File: config.mk
export PLATFORM = ihp-sg13g2
export DESIGN_NAME = waterfall_scroller
export DESIGN_NICKNAME = d
export VERILOG_FILES = /design/src/rtl/waterfall_pkg.sv /design/src/rtl/row_addr_gen.sv /design/src/rtl/waterfall_scroller.sv
export SDC_FILE = /design/constraint.sdc
export NUM_CORES = 1
export LEC_CHECK = 0
export BUFFER_PORTS_ARGS = -buffer_cell sg13g2_buf_2
export CAP_MARGIN = 0
export CORE_MARGIN = 30
export CORE_UTILIZATION = 54
export CTS_CLUSTER_SIZE = 7
export DETAILED_ROUTE_END_ITERATION = 16
export PLACE_DENSITY = 0.78
export SYNTH_ARGS = -nofsm -noshare
export SYNTH_HDL_FRONTEND = slang
export SYNTH_SLANG_ARGS = --single-unit
File: constraint.sdc
create_clock -name clk -period 2.4 [get_ports clk]
set_clock_uncertainty 0.2 [all_clocks]
set_input_delay 0.36 -clock clk [delete_from_list [all_inputs] [get_ports clk]]
set_output_delay 0.36 -clock clk [all_outputs]
set_load 0.05 [all_outputs]
File: src/rtl/waterfall_pkg.sv
// Shared definitions for the waterfall scroller: controller states and the
// default visible geometry shared with the video timing block.
package waterfall_pkg;

   localparam int H_VISIBLE_DEF = 320;
   localparam int V_VISIBLE_DEF = 240;

   typedef enum logic [1:0] {
      ST_CLEAR    = 2'd0,
      ST_VIDEO    = 2'd1,
      ST_LINE     = 2'd2,
      ST_WAIT_END = 2'd3
   } state_t;

endpackage

File: src/rtl/row_addr_gen.sv
// Combinational frame-buffer address generator: ((row_a + row_b) mod V) * H + col,
// plus the mod-V increment/decrement of a scroll row.
module row_addr_gen
   import waterfall_pkg::*;
#(
   parameter int H_VISIBLE = H_VISIBLE_DEF,
   parameter int V_VISIBLE = V_VISIBLE_DEF,
   parameter int FB_ADDR_W = 17
) (
   input  logic [7:0]           row_a,
   input  logic [7:0]           row_b,
   input  logic [8:0]           col,
   input  logic [7:0]           step_row,
   output logic [FB_ADDR_W-1:0] addr,
   output logic [7:0]           step_inc,
   output logic [7:0]           step_dec
);

   logic [8:0] row_sum;
   logic [7:0] sum_row;
   logic [8:0] step_sum;

   // Both operands are below V, so one conditional subtract is a full modulo.
   always_comb begin
      row_sum = {1'b0, row_a} + {1'b0, row_b};
      sum_row = row_sum[7:0];
      if (row_sum >= 9'(V_VISIBLE)) begin
         sum_row = 8'(row_sum - 9'(V_VISIBLE));
      end
      addr = FB_ADDR_W'(sum_row) * FB_ADDR_W'(H_VISIBLE) + FB_ADDR_W'(col);

      step_sum = {1'b0, step_row} + 9'd1;
      step_inc = step_sum[7:0];
      if (step_sum >= 9'(V_VISIBLE)) begin
         step_inc = 8'd0;
      end
      step_dec = (step_row == 8'd0) ? 8'(V_VISIBLE - 1) : step_row - 8'd1;
   end

endmodule

File: src/rtl/waterfall_scroller.sv
// Scrolling waterfall controller: maps video reads through the scroll origin and,
// during lower blanking, copies one line of bins into the frame buffer or clears it.
module waterfall_scroller
   import waterfall_pkg::*;
#(
   parameter int H_VISIBLE  = H_VISIBLE_DEF,
   parameter int V_VISIBLE  = V_VISIBLE_DEF,
   parameter int LINE_BINS  = 320,
   parameter int PIX_W      = 8,
   parameter int BIN_ADDR_W = 9,
   parameter int FB_ADDR_W  = 17,
   parameter int DIV_W      = 4
) (
   input  logic                  clk,
   input  logic                  resetn,
   input  logic [8:0]            x,
   input  logic [7:0]            y,
   input  logic                  lower_blank,
   input  logic [DIV_W-1:0]      scroll_div,
   input  logic                  scroll_dir,
   input  logic                  freeze,
   input  logic                  clear_req,
   output logic [BIN_ADDR_W-1:0] bin_addr,
   output logic                  bin_en,
   input  logic [PIX_W-1:0]      bin_data,
   output logic [FB_ADDR_W-1:0]  fb_addr,
   output logic [PIX_W-1:0]      fb_wdata,
   output logic                  fb_wen,
   output logic [7:0]            top_row,
   output logic                  line_done,
   output logic                  clear_busy
);

   localparam logic [FB_ADDR_W-1:0] LAST_CLR = FB_ADDR_W'(H_VISIBLE * V_VISIBLE - 1);
   localparam logic [FB_ADDR_W-1:0] LINE_END = FB_ADDR_W'(H_VISIBLE);
   localparam logic [FB_ADDR_W-1:0] BINS     = FB_ADDR_W'(LINE_BINS);

   state_t                  state_q, state_d;
   logic [FB_ADDR_W-1:0]    cnt_q, cnt_d;
   logic [DIV_W-1:0]        frame_q, frame_d;
   logic                    pend_q, pend_d;
   logic [7:0]              top_row_q, top_row_d;
   logic [7:0]              row_q, row_d;
   logic                    dir_q, dir_d;
   logic                    lb_q, lb_d;
   logic [FB_ADDR_W-1:0]    fb_addr_q, fb_addr_d;
   logic                    fb_wen_q, fb_wen_d;
   logic                    use_bin_q, use_bin_d;
   logic [BIN_ADDR_W-1:0]   bin_addr_q, bin_addr_d;
   logic                    bin_en_q, bin_en_d;
   logic                    done_q, done_d;
   logic                    line_done_q, line_done_d;
   logic                    clear_busy_q, clear_busy_d;

   logic [7:0]              gen_row_a, gen_row_b, gen_step;
   logic [8:0]              gen_col;
   logic [FB_ADDR_W-1:0]    gen_addr;
   logic [7:0]              gen_inc, gen_dec;

   // One address generator serves both paths; LINE steers it to the latched row.
   always_comb begin
      gen_row_a = y;
      gen_row_b = top_row_q;
      gen_col   = x;
      gen_step  = top_row_q;
      if (state_q == ST_LINE) begin
         gen_row_a = row_q;
         gen_row_b = 8'd0;
         gen_col   = 9'(cnt_q - FB_ADDR_W'(1));
         gen_step  = row_q;
      end
   end

   row_addr_gen #(
      .H_VISIBLE (H_VISIBLE),
      .V_VISIBLE (V_VISIBLE),
      .FB_ADDR_W (FB_ADDR_W)
   ) u_row_addr_gen (
      .row_a    (gen_row_a),
      .row_b    (gen_row_b),
      .col      (gen_col),
      .step_row (gen_step),
      .addr     (gen_addr),
      .step_inc (gen_inc),
      .step_dec (gen_dec)
   );

   always_comb begin
      state_d      = state_q;
      cnt_d        = cnt_q;
      frame_d      = frame_q;
      pend_d       = pend_q | clear_req;
      top_row_d    = top_row_q;
      row_d        = row_q;
      dir_d        = dir_q;
      lb_d         = lower_blank;
      fb_addr_d    = gen_addr;
      fb_wen_d     = 1'b0;
      use_bin_d    = 1'b0;
      bin_addr_d   = '0;
      bin_en_d     = 1'b0;
      done_d       = 1'b0;
      line_done_d  = done_q;
      clear_busy_d = 1'b0;

      unique case (state_q)
         ST_CLEAR: begin
            pend_d       = 1'b1;
            fb_addr_d    = cnt_q;
            fb_wen_d     = 1'b1;
            clear_busy_d = 1'b1;
            if (cnt_q == LAST_CLR) begin
               cnt_d     = '0;
               pend_d    = 1'b0;
               top_row_d = 8'd0;
               state_d   = lower_blank ? ST_WAIT_END : ST_VIDEO;
            end else begin
               cnt_d = cnt_q + FB_ADDR_W'(1);
            end
         end

         ST_VIDEO: begin
            if (lower_blank && !lb_q) begin
               if (pend_q) begin
                  cnt_d   = '0;
                  state_d = ST_CLEAR;
               end else if (freeze) begin
                  state_d = ST_WAIT_END;
               end else if (frame_q == scroll_div) begin
                  frame_d = '0;
                  row_d   = scroll_dir ? gen_dec : top_row_q;
                  dir_d   = scroll_dir;
                  cnt_d   = '0;
                  state_d = ST_LINE;
               end else begin
                  frame_d = frame_q + DIV_W'(1);
                  state_d = ST_WAIT_END;
               end
            end
         end

         // Bin read for index cnt and buffer write for index cnt-1 overlap.
         ST_LINE: begin
            if (cnt_q < BINS) begin
               bin_en_d   = 1'b1;
               bin_addr_d = BIN_ADDR_W'(cnt_q);
            end
            if (cnt_q != '0) begin
               fb_wen_d  = 1'b1;
               use_bin_d = (cnt_q <= BINS);
            end
            if (cnt_q == LINE_END) begin
               cnt_d     = '0;
               done_d    = 1'b1;
               top_row_d = dir_q ? row_q : gen_inc;
               state_d   = lower_blank ? ST_WAIT_END : ST_VIDEO;
            end else begin
               cnt_d = cnt_q + FB_ADDR_W'(1);
            end
         end

         ST_WAIT_END: begin
            if (!lower_blank) begin
               state_d = ST_VIDEO;
            end
         end

         default: state_d = ST_CLEAR;
      endcase
   end

   always_ff @(posedge clk or negedge resetn) begin
      if (!resetn) begin
         state_q      <= ST_CLEAR;
         cnt_q        <= '0;
         frame_q      <= '0;
         pend_q       <= 1'b1;
         top_row_q    <= 8'd0;
         row_q        <= 8'd0;
         dir_q        <= 1'b0;
         lb_q         <= 1'b0;
         fb_addr_q    <= '0;
         fb_wen_q     <= 1'b0;
         use_bin_q    <= 1'b0;
         bin_addr_q   <= '0;
         bin_en_q     <= 1'b0;
         done_q       <= 1'b0;
         line_done_q  <= 1'b0;
         clear_busy_q <= 1'b0;
      end else begin
         state_q      <= state_d;
         cnt_q        <= cnt_d;
         frame_q      <= frame_d;
         pend_q       <= pend_d;
         top_row_q    <= top_row_d;
         row_q        <= row_d;
         dir_q        <= dir_d;
         lb_q         <= lb_d;
         fb_addr_q    <= fb_addr_d;
         fb_wen_q     <= fb_wen_d;
         use_bin_q    <= use_bin_d;
         bin_addr_q   <= bin_addr_d;
         bin_en_q     <= bin_en_d;
         done_q       <= done_d;
         line_done_q  <= line_done_d;
         clear_busy_q <= clear_busy_d;
      end
   end

   // Write data comes straight from the BRAM, which is valid during the write cycle.
   assign fb_wdata   = use_bin_q ? bin_data : '0;
   assign fb_addr    = fb_addr_q;
   assign fb_wen     = fb_wen_q;
   assign bin_addr   = bin_addr_q;
   assign bin_en     = bin_en_q;
   assign top_row    = top_row_q;
   assign line_done  = line_done_q;
   assign clear_busy = clear_busy_q;

endmodule

==> Word-level counts from Yosys, hierarchy flattened <==
Cells that the tools add are included.
{ "classes": {"add_sub_neg": 8, "mul": 1, "magnitude_cmp": 4, "eq_ne": 12, "n_mux": 44, "n_bitwise": 3, "reduce_logical": 12} }
{ "op_table": {"columns": ["cell", "count"], "rows": [
  ["17-bit two-way mux", 7],
  ["8-bit two-way mux", 11],
  ["17-bit case mux with 3 select lines", 1],
  ["9-bit two-way mux", 3],
  ["9-bit by 8-bit greater-or-equal comparator with 1-bit output (second input constant)", 2],
  ["17-bit by 1-bit adder with 17-bit output (second input constant)", 1],
  ["17-bit by 9-bit adder with 17-bit output", 1],
  ["17-bit equality test (second input constant)", 1],
  ["17-bit by 9-bit equality test with 1-bit output (second input constant)", 1],
  ["17-bit by 9-bit <= comparator with 1-bit output (second input constant)", 1],
  ["17-bit by 9-bit less-than comparator with 1-bit output (second input constant)", 1],
  ["17-bit nonzero test", 1],
  ["8-bit case mux with 2 select lines", 1],
  ["1-bit two-way mux", 12],
  ["2-bit two-way mux", 6],
  ["4-bit AND reduction", 3],
  ["8-bit by 3-bit multiplier with 11-bit output (second input constant)", 1],
  ["8-bit by 1-bit adder with 9-bit output (second input constant)", 1],
  ["8-bit by 8-bit adder with 9-bit output", 1],
  ["9-bit by 1-bit subtractor with 9-bit output (second input constant)", 1],
  ["8-bit logical NOT", 1],
  ["2-bit case mux with 4 select lines", 1],
  ["8-bit by 1-bit subtractor with 8-bit output (second input constant)", 1],
  ["8-bit subtractor (second input constant)", 1],
  ["18 further kinds", 23]
]} }
{ "totals": {"regBits": 74, "inputBits": 35, "wordCells": 100} }

==> Longest topological paths before layout <==
Gate-level depths: netlist of run 1.
{ "logic_depth": {"ltp_word": 8, "ltp_mapped": 17} }

==> Cells and area by module <==
Synthesis of run 1 repeated with hierarchy kept, for this count alone.
{ "hier_totals": {"cells_unflattened": 841, "area_unflattened_um2": 11709.9} }
{ "by_module_without_submodules": {"columns": ["mod", "n_inst", "cells_per_inst", "area_each_um2", "seq_area_each_um2"], "rows": [
  ["waterfall_scroller", 1, 445, 7714.8, 3625.2],
  ["row_addr_gen", 1, 396, 3995.1, 0.0]
]} }

==> Least setup slack after synthesis of run 1 <==
Ideal clock, no wire load.
{ "synth_path": {"path_type": "register -> register", "from": "register top_row_q[1], in the netlist top_row[1]", "to": "register fb_addr_q[15], in the netlist fb_addr[15]", "t_arrival_ns": 2.263, "required_time_ns": 2.072, "setup_slack_ns": -0.191, "stages_incl_launch_ff": 17, "path_buffers": 4, "path_cell_list": "dfrbpq_1 > buf_8 > xor2_1 > nand3_1 > a21o_1 > buf_4 > a221oi_1 > buf_8 > nor3_1 > a221oi_1 > buf_1 > xnor2_1 > nor4_1 > a22oi_1 > nor3_2 > xnor2_1 > a21oi_1"} }
{ "synth_between": {"elab_chain_cells": 7, "elab_cells_between_ends": 8, "cone_classes": "add/sub: 3; mul: 1; order compare: 1; mux: 3"} }
{ "synth_rtl": {"columns": ["item", "line_no", "rtl"], "rows": [
  ["from (decl)", "waterfall_scroller.sv:42", "logic [7:0] top_row_q, top_row_d;"],
  ["from (signal assigned)", "waterfall_scroller.sv:195", "top_row_q <= top_row_d;"],
  ["8-bit two-way mux (*)", "waterfall_scroller.sv:66", "if (state_q == ST_LINE) begin"],
  ["8-bit by 8-bit adder with 9-bit output (*)", "row_addr_gen.sv:25", "row_sum = {1'b0, row_a} + {1'b0, row_b};"],
  ["8-bit subtractor or 9-bit by 8-bit greater-or-equal comparator with 1-bit output (tied branches)", "row_addr_gen.sv:28, row_addr_gen.sv:27", null],
  ["8-bit two-way mux (*)", "row_addr_gen.sv:27", "if (row_sum >= 9'(V_VISIBLE)) begin"],
  ["8-bit by 3-bit multiplier with 11-bit output (*)", "row_addr_gen.sv:30", "addr = FB_ADDR_W'(sum_row) * FB_ADDR_W'(H_VISIBLE) + FB_ADDR_W'(col);"],
  ["17-bit by 9-bit adder with 17-bit output (*)", "row_addr_gen.sv:30", null],
  ["17-bit two-way mux (*)", "waterfall_scroller.sv:106", "unique case (state_q)"],
  ["named net fb_addr_d[15]", "waterfall_scroller.sv:46", "logic [FB_ADDR_W-1:0] fb_addr_q, fb_addr_d;"],
  ["to (signal assigned)", "waterfall_scroller.sv:199", "fb_addr_q <= fb_addr_d;"],
  ["to (decl)", "waterfall_scroller.sv:46", null]
]} }
The timed path passes the listed nets; every way through them passes the cells marked *.
A chain may end at the register's enable or synchronous reset.

==> Worst setup path after layout of run 1 <==
Ends and elaborated chain as after synthesis.

==> results of run 1 <==
-- through the flow --
| stage | area [µm²] | utilization [%] |
|---|---|---|
| 2_1_floorplan | 10600 | - |
| 3_3_place_gp | 12000 | 61.3 |
| 3_5_place_dp | 12000 | 61.3 |
| 4_1_cts | 12900 | 66.2 |
| 5_1_grt | 13100 | 66.9 |
| 6_report | 13100 | 66.9 |
-- logic make-up after synthesis --
| group | count (synthesis) | share of synthesized area, % |
|---|---|---|
| mux | 15 | 2.57 |
| xor+xnor | 62 | 8.49 |
| buf+inv | 97 | 7.50 |
| flops | 74 | 34.2 |
| simple gates | 336 | 27.3 |
| compound gates | 208 | 20.0 |
-- worst min path at each step --
stage,to,startpoint
floorplan,line_done$_DFF_PN0_,done_q$_DFF_PN0_
global placement,line_done$_DFF_PN0_,done_q$_DFF_PN0_
detailed placement,line_done$_DFF_PN0_,done_q$_DFF_PN0_
CTS,fb_addr[1]$_DFF_PN0_,x[1]
global route,fb_addr[1]$_DFF_PN0_,x[1]
finish,fb_addr[1]$_DFF_PN0_,x[1]
-- state kept, by name (all words and copies together), names as in the netlist --
register and count:
cnt_q 17, state_q 2, fb_wen 1, bin_en 1
frame_q 4, done_q 1, row_q 8, top_row 8
lb_q 1, pend_q 1, clear_busy 1, fb_addr 17
dir_q 1, bin_addr 9, line_done 1, use_bin_q 1
-- final cells by class --
type	instances	area, µm²	share of cell area (%)
clock buffers	26	815	6.24
multi-input cells	621	6250	47.9
inverters	21	114	0.875
flip-flops and latches	74	3630	27.8
repair buffers	273	2220	17.0
clock inverters	6	32.7	0.250
-- Yosys cell counts (all sizes together) --
master / number
o21ai: 85
nand2: 82
buf: 76
nor2: 76
dfrbpq: 74
a21oi: 61
and2: 41
xnor2: 34
nand3: 33
a21o: 30
xor2: 28
nor3: 26
inv: 21
nand2b: 18
a221oi: 16
a22oi: 16
mux2: 15
nor2b: 14
or2: 10
and3: 8
nand3b: 8
nand4: 8
nor4: 7
or3: 3
or4: 2
-- tightest hold or removal path, stage by stage --
cell and delay [ns]:
buf_2 0.06, nand2_1 0.03, o21ai_1 0.04
-- repair_timing --
| item | CTS | global route |
|---|---|---|
| endpoints found under the setup margin | 5 | 21 |
| hold buffers | 2 | 0 |
| resized for setup | 6 | 20 |
| hold endpoints to repair | 2 | 0 |
| cloned | 0 | 0 |
| setup buffers | 8 | 9 |
| pin swaps | 7 | 17 |
-- power by group through the flow --
stage	clock network, W	registers, W	logic [W]
global route	0.00157	0.00204	0.00136
finish	0.00151	0.00203	0.00125
detailed placement	0	0.00204	0.00120
global placement	0	0.00203	0.00117
CTS	0.00152	0.00202	0.00123
floorplan	0	0.00221	0.000657
-- metal layers --
layer | GRT usage [%] | up-vias | wire length [µm]
Metal5 | 0 | - | 7
Metal4 | 0.190 | 2 | 1450
Metal3 | 12.1 | 279 | 10500
Metal2 | 21.9 | 3033 | 13300
Metal1 | - | 3204 | -
==> impl_metrics.json, run 1 <==
{
  "status": "finished, violations left",
  "violated_checks": "fanout limit, setup timing",
  "clock_buffers_created_by_tritoncts": 17,
  "mostFrequentLayoutCells": "buf_1 (170), buf_2 (108), o21ai_1 (85)",
  "path_depth": 16,
  "crit_slowest_cell": "dfrbpq_2",
  "seqPwrFrac_pct": 42.4,
  "finalCriticalPeriod_ns": 2.52,
  "path_clk_slew_ns": 0.03,
  "synth-warning-count": 1,
  "floorplan.rows": 37,
  "layout_overhead_on_the_synthesized_area_pct": 23.2,
  "critical-path-max-stage-delay_ns": 0.21,
  "cts_root_buf": "buf_8",
  "most_common_cell_after_layout_fill_and_taps_aside": "buf_1",
  "worst-r2r-setup-slack_ns": -0.12,
  "finalPower_w": 0.00478,
  "placement.setup.worst_slack_ns": -0.301,
  "postSynthAreaPerCell_um2": 13.4,
  "power_density_nw_per_um2": 366,
  "netSwitchingFraction_pct": 28.0,
  "clock_tree_from_tritoncts": "built",
  "total_switching_power_w": 0.00134,
  "relative_contribution_of_the_clock_network_to_total_power_pct": 31.5,
  "worst_hold_slack_ns": 0.0363,
  "post_synth_inst_count": 792,
  "critical_path_peak_fanout": 7,
  "wirelength_um": 25300,
  "ratio_of_cells_with_drive_above_1_in_the_final_layout_pct": 14.6,
  "n_fill_cell": 977,
  "reg2reg_capture_point": "fb_addr[15]$_DFF_PN0_",
  "via_per_inst": 6.38,
  "rr_worst_depth": 16,
  "drv_fanout": 1,
  "combPwrFrac_pct": 26.1,
  "finalHoldViolations": 0,
  "cp-start-kind": "flip-flop",
  "min_delay_path_depth": 3,
  "port_buffers": 80,
  "number_of_global_route_vias_before_repair": 6140,
  "track_usage_pct": 8.27,
  "hp-class": "in2reg",
  "layout.nets": 1043,
  "yosysSeqAreaShare_pct": 34.2,
  "fp.dieW_um": 200,
  "die_area_um2": 40000,
  "setup.worst_path.class": "reg2reg",
  "detail_route.wl_per_cell_um": 24.8,
  "first_pass_grt_wire_length_um": 39300,
  "synthTopCellsByArea": "dfrbpq_1 (34%), o21ai_1 (7.3%), nand2_1 (5.5%)",
  "synth_nets": 827,
  "number_of_storage_elements_in_the_synthesis_netlist": 74,
  "critical_path_required_ns": 2.37,
  "timing.final.max_slew_violations": 0,
  "timing.critical_path.to": "fb_addr[15]$_DFF_PN0_",
  "cts-root-to-sink-buffers": 2,
  "synth.largest_area_cell": "dfrbpq_1",
  "drc": 0,
  "timing.final.ws_setup_ns": -0.117,
  "rsz0062_at_grt": "true",
  "initial_utilization_pct": 54.3,
  "worst_ir_drop_vdd_mv": 4.07,
  "synth_top_area_share_pct": 34.2,
  "std_cell_core_area_um2": 19500,
  "worst_margin_slew_ns": 0.456,
  "pin_count_of_the_biggest_net_entering_global_routing": 17,
  "mappedNetlistArea_um2": 10600,
  "path_buf_inv": 4,
  "nWellTaps": 0,
  "final-setup-viol-count": 5,
  "placed_cells": 971,
  "worstSkewPairLatency_ns": 0.29,
  "final_min_period_over_clock_period_pct": 105,
  "synth_cell_type_count": 33,
  "grt_antenna_before_repair": 0,
  "max_freq_mhz": 397,
  "antennaDiodeCount": 0,
  "detail_route.iter0.violations": 461,
  "globalRoute.totalOverflow": 0,
  "internal_cell_power_w": 0.00345,
  "cellLeakagePower_nw": 490,
  "slew_headroom_pct": 81.8,
  "critPathLaunch": "top_row[1]$_DFFE_PN0P_",
  "final_cell_count_no_fill": 1021,
  "tns_ns": -0.415,
  "antenna_left": 0,
  "floorplan.io_pins": 81,
  "worstPathArrival_ns": 2.48,
  "fp.dieH_um": 200,
  "worstReg2RegStart": "top_row[1]$_DFFE_PN0P_",
  "gp_routability_congestion": 0.558,
  "hpwlAfterDp_um": 19500,
  "htreeDepth": 4,
  "critPathTopFamily": "compound AO/OA/AOI/OAI gates",
  "1st_pass_router_iterations": 5,
  "clock_sinks": 74,
  "vias": 6518,
  "worstSetupEndpointType": "flip-flop",
  "maxCapViolations": 0,
  "timing.critical_path.cells": "buf_1 > nand3_1 > a22oi_1 > buf_2 > a221oi_1 > a221oi_1 > buf_1 > nand3b_1 > buf_1 > nand4_1 > and2_1 > a221oi_1 > a21o_1 > nor3_2 > xnor2_1 > a21oi_1"
}
Note: power is estimated with default switching activity, not from simulation.
==> run 2: changes to the inputs <==
CORE_MARGIN = 20   (was 30)
CORE_UTILIZATION = 55   (was 54)
CTS_BUF_LIST = sg13g2_buf_4   (was not set)
PLACE_DENSITY = 0.79   (was 0.78)
==> run 2 against run 1 <==
  * The flow still finishes with violations (fanout limit, setup timing)
  * Register-to-register slack worse by 0.05 ns
  * Via count is 0.49% higher
  * Sequential share of layout area rose by 0.63 points
  * Worst hold slack got worse by 0.030 ns
  * First-iteration DRC count decreased by 0.22%
  * Clock power shrank 60%
  * Largest cell class unchanged
==> impl_metrics.json, run 2 (same netlist as run 1, synthesis figures left out) <==
{
  "critical_path_peak_fanout": 8,
  "netSwitchingFraction_pct": 30.9,
  "worstSkewPairLatency_ns": 0.30,
  "area.sequential_um2": 3630,
  "slew_headroom_pct": 84.2,
  "1st_pass_router_iterations": 5,
  "critical_path_required_ns": 2.36,
  "layout_overhead_on_the_synthesized_area_pct": 20.4,
  "final_cell_count_no_fill": 1036,
  "die_area_um2": 32000,
  "maxCapViolations": 0,
  "rr_worst_depth": 19,
  "std_cell_core_area_um2": 18800,
  "grt_antenna_before_repair": 0,
  "cp-start-kind": "flip-flop",
  "min_delay_path_depth": 0,
  "fp.dieH_um": 179,
  "hpwlAfterDp_um": 18700,
  "routedLengthmetal2_um": 12500,
  "finalHoldViolations": 0,
  "worst-r2r-setup-slack_ns": -0.16,
  "clock_sinks": 74,
  "hold_path.startpoint": "done_q$_DFF_PN0_",
  "critPathTopFamily": "buffers and inverters",
  "path_clk_slew_ns": 0.05,
  "area_of_the_multi_input_gates_um2": 6330,
  "first_pass_grt_wire_length_um": 37800,
  "critical-path-max-stage-delay_ns": 0.23,
  "detail_route.wl_per_cell_um": 23.5,
  "seqPwrFrac_pct": 51.9,
  "worstHoldEndpoint": "line_done$_DFF_PN0_",
  "crit_slowest_cell": "a221oi_1",
  "final-setup-viol-count": 5,
  "clock_tree_from_tritoncts": "built",
  "pin_count_of_the_biggest_net_entering_global_routing": 17,
  "worstPathArrival_ns": 2.52,
  "via_per_inst": 6.32,
  "power_density_nw_per_um2": 305,
  "rsz0062_at_grt": "true",
  "finalCriticalPeriod_ns": 2.56,
  "floorplan.io_pins": 81,
  "path_buf_inv": 6,
  "fp.dieW_um": 179,
  "nWellTaps": 0,
  "placed_cells": 966,
  "drc": 0,
  "floorplan.rows": 36,
  "detail_route.iter0.violations": 460,
  "cts-root-to-sink-buffers": 2,
  "ratio_of_cells_with_drive_above_1_in_the_final_layout_pct": 16.4,
  "reg2reg_capture_point": "fb_addr[16]$_DFF_PN0_",
  "path_depth": 19,
  "wl_metal3_um": 10200,
  "hp-class": "reg2reg",
  "metal4WireLength_um": 1590,
  "crit_top_cell": "buf_1",
  "antennaDiodeCount": 0,
  "worst_margin_slew_ns": 0.396,
  "gp_routability_congestion": 0.519,
  "placement.setup.worst_slack_ns": -0.330,
  "layout.nets": 1058,
  "worstReg2RegStart": "top_row[1]$_DFFE_PN0P_",
  "track_usage_pct": 9.97,
  "max_freq_mhz": 390,
  "combPwrFrac_pct": 32.4,
  "relative_contribution_of_the_clock_network_to_total_power_pct": 15.6,
  "cts_root_buf": "buf_4",
  "internal_cell_power_w": 0.00269,
  "initial_utilization_pct": 56.3,
  "violated_checks": "fanout limit, setup timing",
  "n_fill_cell": 938,
  "status": "finished, violations left",
  "timing.final.max_slew_violations": 0,
  "clock_buffers_created_by_tritoncts": 17,
  "most_common_cell_after_layout_fill_and_taps_aside": "buf_1",
  "cellLeakagePower_nw": 450,
  "timing.final.ws_setup_ns": -0.164,
  "antenna_left": 0,
  "port_buffers": 80,
  "total_switching_power_w": 0.00120,
  "worstSetupEndpointType": "flip-flop",
  "setup.worst_path.class": "reg2reg",
  "timing.critical_path.cells": "buf_8 > xor2_1 > nand3_1 > buf_1 > buf_1 > nand2_1 > a221oi_1 > buf_8 > o21ai_1 > buf_2 > a21oi_2 > xnor2_1 > nand2_2 > nor2_2 > a22oi_1 > buf_1 > nor2_2 > nand3_1 > a22oi_1",
  "drv_fanout": 1,
  "vias": 6550,
  "final_min_period_over_clock_period_pct": 107,
  "htreeDepth": 4,
  "number_of_global_route_vias_before_repair": 6149,
  "worst_ir_drop_vdd_mv": 5.09,
  "wirelength_um": 24300,
  "globalRoute.totalOverflow": 0,
  "mostFrequentLayoutCells": "buf_1 (175), buf_2 (108), o21ai_1 (85)"
}
-- run 2: cell types whose count changed in the layout (fill, tap and decap cells not counted), moves of 6 or more --
cell     before  now
a21oi_1      56   48
buf_4         1   17
nor2_2        2    8
inv_1        27   36
buf_16       16    0
nor2_1       74   68
a21oi_2       5   13
-- run 2: area by class of cell --
cell class / count / area share, %
clock buffer: 17 / 1.93
clock inverter: 15 / 0.640
multi-input combinational: 621 / 49.6
timing repair buffer: 288 / 18.5
sequential: 74 / 28.4
inverter: 21 / 0.895
-- run 2: worst max-delay path by stage --
stage,from,slack (ns),endpoint
after floorplan,y[2],-0.15,fb_addr[14]$_DFF_PN0_
after global placement,y[1],-0.22,fb_addr[14]$_DFF_PN0_
after detailed placement,y[2],-0.33,fb_addr[13]$_DFF_PN0_
after CTS,top_row[1]$_DFFE_PN0P_,-0.03,fb_addr[14]$_DFF_PN0_
after global routing,top_row[1]$_DFFE_PN0P_,-0.28,fb_addr[16]$_DFF_PN0_
final,top_row[1]$_DFFE_PN0P_,-0.16,fb_addr[16]$_DFF_PN0_
-- run 2: worst reg2reg max path: stages (launching register included) --
cell,delay [ns]
dfrbpq_2,0.21
buf_8,0.08
xor2_1,0.11
nand3_1,0.09
buf_1,0.09
buf_1,0.11
nand2_1,0.08
a221oi_1,0.23
buf_8,0.15
o21ai_1,0.07
buf_2,0.11
a21oi_2,0.11
xnor2_1,0.20
nand2_2,0.09
nor2_2,0.06
a22oi_1,0.13
buf_1,0.11
nor2_2,0.05
nand3_1,0.07
a22oi_1,0.10
-- run 2: timing repair --
item	CTS	global route
endpoints found under the hold margin	1	0
setup buffers	19	22
resized for setup	21	34
pin swaps	23	36
hold buffers	1	0
setup endpoints to repair	6	14
-- run 2: metal layers --
metal	global-route usage [%]	part of all wire [%]
Metal3	14.8	42
Metal4	0.401	6.5
Metal2	26.0	51
Metal5	0	0.13
-- run 2: per-stage QoR --
step	cell area, µm²	hold slack (ns)	power (W)	setup TNS (ns)	util, %
after detailed placement	11900	-0.00701	0.00323	-1.80	63.4
after floorplan	10600	-0.0164	0.00287	-0.550	-
final	12800	0.00609	0.00390	-0.555	67.9
after global placement	11900	-0.0155	0.00319	-1.03	63.4
after CTS	12500	0.00778	0.00386	-0.0881	66.5
after global routing	12800	0.00557	0.00407	-1.42	67.9
-- run 2: power by group through the flow --
stage	Clock, W	Sequential, W	Combinational [W]
after floorplan	0	0.00221	0.000657
after detailed placement	0	0.00204	0.00119
after global placement	0	0.00203	0.00116
after CTS	0.000618	0.00202	0.00122
final	0.000609	0.00202	0.00126
after global routing	0.000672	0.00204	0.00136
==> run 3: changes to the inputs <==
--- a/config.mk
+++ b/config.mk
@@ -6,12 +6,13 @@
 export NUM_CORES = 1
 export LEC_CHECK = 0
+export ABC_AREA = 0
 export BUFFER_PORTS_ARGS = -buffer_cell sg13g2_buf_2
 export CAP_MARGIN = 0
 export CORE_MARGIN = 20
-export CORE_UTILIZATION = 55
+export CORE_UTILIZATION = 45
 export CTS_BUF_LIST = sg13g2_buf_4
 export CTS_CLUSTER_SIZE = 7
 export DETAILED_ROUTE_END_ITERATION = 16
-export PLACE_DENSITY = 0.79
+export PLACE_DENSITY = 0.66
 export SYNTH_ARGS = -nofsm -noshare
 export SYNTH_HDL_FRONTEND = slang
==> constraint.sdc (replaced) <==
create_clock -name clk -period 2.4 [get_ports clk]
set_clock_uncertainty 0.2 [all_clocks]
set_input_delay 0.36 -clock clk [delete_from_list [all_inputs] [get_ports clk]]
set_output_delay 0.36 -clock clk [all_outputs]
set_load 0.005 [all_outputs]
==> run 3 against run 2 <==
  * The flow finishes with violations (hold timing, fanout limit, setup timing)
  * Clock-buffer cell count unchanged
  * Worst hold slack worse by 0.0073 ns
  * First-iteration DRC count decreased by 34%
  * Core utilization down 12 points
  * Clock power fell by 7.7%
  * Global-route usage decreased by 1.4 points
  * Total power is 8.0% lower
  * Maximum frequency is 0.30% higher
  * Sequential power is essentially flat
  * Critical path type unchanged
  * Critical endpoint is now fb_addr[14]$_DFF_PN0_
==> impl_metrics.json, run 3 (same netlist as run 1, synthesis figures left out) <==
{
  "hold_path.startpoint": "done_q$_DFF_PN0_",
  "placement.setup.worst_slack_ns": -0.366,
  "pin_count_of_the_biggest_net_entering_global_routing": 17,
  "final-setup-viol-count": 5,
  "fp.dieH_um": 193,
  "htreeDepth": 4,
  "detail_route.iter0.violations": 302,
  "cts_root_buf": "buf_4",
  "worst_hold_slack_ns": -0.00121,
  "layout_overhead_on_the_synthesized_area_pct": 18.9,
  "maxCapViolations": 0,
  "finalCriticalPeriod_ns": 2.56,
  "most_common_cell_after_layout_fill_and_taps_aside": "buf_1",
  "floorplan.rows": 39,
  "std_cell_core_area_um2": 22600,
  "wirelength_um": 23900,
  "cellLeakagePower_nw": 678,
  "vias": 6184,
  "globalRoute.totalOverflow": 0,
  "critical_path_peak_fanout": 5,
  "die_area_um2": 37400,
  "worst_ir_drop_vdd_mv": 9.12,
  "first_pass_grt_wire_length_um": 37800,
  "timing.final.ws_setup_ns": -0.157,
  "rr_worst_depth": 17,
  "finalPower_w": 0.00359,
  "final_cell_count_no_fill": 1028,
  "critical_path_required_ns": 2.36,
  "track_usage_pct": 8.59,
  "min_delay_path_depth": 0,
  "initial_utilization_pct": 47.0,
  "violated_checks": "hold timing, fanout limit, setup timing",
  "gp_routability_congestion": 0.491,
  "max_freq_mhz": 391,
  "number_of_global_route_vias_before_repair": 6049,
  "clock_tree_from_tritoncts": "built",
  "worstReg2RegStart": "top_row[1]$_DFFE_PN0P_",
  "hp-class": "reg2reg",
  "antennaDiodeCount": 0,
  "antenna_left": 0,
  "ratio_of_cells_with_drive_above_1_in_the_final_layout_pct": 13.4,
  "final_core_density_pct": 55.8,
  "via_per_inst": 6.02,
  "critPathLaunch": "top_row[1]$_DFFE_PN0P_",
  "timing.final.max_slew_violations": 0,
  "path_clk_slew_ns": 0.04,
  "status": "finished, violations left",
  "fp.dieW_um": 193,
  "setup.worst_path.class": "reg2reg",
  "placed_cells": 978,
  "rsz0062_at_grt": "true",
  "postPlaceCellArea_um2": 12000,
  "worst_margin_slew_ns": 0.420,
  "floorplan.io_pins": 81,
  "cts-root-to-sink-buffers": 2,
  "clock_buffers_created_by_tritoncts": 17,
  "cp-start-kind": "flip-flop",
  "port_buffers": 80,
  "detail_route.wl_per_cell_um": 23.3,
  "worstPathArrival_ns": 2.52,
  "finish.instance_area_um2": 12600,
  "power_density_nw_per_um2": 285,
  "finalHoldViolations": 1,
  "grt_antenna_before_repair": 0,
  "slew_headroom_pct": 83.2,
  "drc": 0,
  "nWellTaps": 0,
  "mostFrequentLayoutCells": "buf_1 (187), buf_2 (97), o21ai_1 (85)",
  "worstSkewPairLatency_ns": 0.29,
  "drv_fanout": 1,
  "layout.nets": 1059,
  "hpwlAfterDp_um": 19300,
  "final_min_period_over_clock_period_pct": 107,
  "clock_sinks": 74,
  "worstSetupEndpointType": "flip-flop",
  "1st_pass_router_iterations": 5
}
-- run 3: layer usage --
metal | up-vias | routed length [µm] | GRT usage [%]
Metal2 | 2788 | 12500 | 21.8
Metal1 | 3223 | - | -
Metal4 | 0 | 1010 | 0.349
Metal5 | - | 0 | 0
Metal3 | 173 | 10400 | 13.2
-- run 3: worst paths after layout --
| kind | end | slack (ns) |
|---|---|---|
| max | fb_addr[14]$_DFF_PN0_ | -0.16 |
| min | line_done$_DFF_PN0_ | -0.001 |
| max reg2reg | fb_addr[14]$_DFF_PN0_ | -0.16 |
| min reg2reg | line_done$_DFF_PN0_ | -0.001 |
| max in group asynchronous | cnt_q[12]$_DFFE_PN0P_ | 1.26 |
| min in group asynchronous | pend_q$_DFF_PN1_ | 0.10 |
-- run 3: what timing repair did --
item | 4_1_cts | 5_1_grt
hold buffers | 1 | 1
hold endpoints to repair | 1 | 1
setup buffers | 19 | 6
pin swaps | 26 | 12
resized for setup | 21 | 2
setup endpoints to repair | 6 | 10
-- run 3: power by group --
part	switching, W	total, W	internal (W)
Combinational	0.000557	0.00101	0.000448
Clock	0.000296	0.000562	0.000265
Sequential	0.0000770	0.00202	0.00194
Total	0.000930	0.00359	0.00266
-- run 3: layout make-up --
cell class,instances,area (µm²)
clock buffer,17,247
sequential,74,3630
inverter,21,114
multi-input combinational,621,6240
clock inverter,6,32.7
timing repair buffer,289,2340
fill,1320,9970
-- run 3: through the flow --
step	hold slack [ns]	TNS, ns
2_1_floorplan	-0.0164	-0.523
3_3_place_gp	-0.0146	-1.11
3_5_place_dp	-0.0116	-1.77
4_1_cts	0.000921	-0.0817
5_1_grt	0.00331	-1.75
6_report	-0.00121	-0.434
-- run 3: worst max-delay path: stages (launching register included) --
cell	delay [ns]
dfrbpq_2	0.22
buf_8	0.09
xor2_1	0.12
nand3_1	0.14
a21o_1	0.18
buf_1	0.08
buf_1	0.07
a21oi_1	0.14
o21ai_1	0.11
a221oi_1	0.19
a21o_1	0.17
buf_1	0.14
nand2_2	0.07
nor2_2	0.05
a22oi_1	0.11
nor2_1	0.12
xor2_1	0.15
o21ai_1	0.08
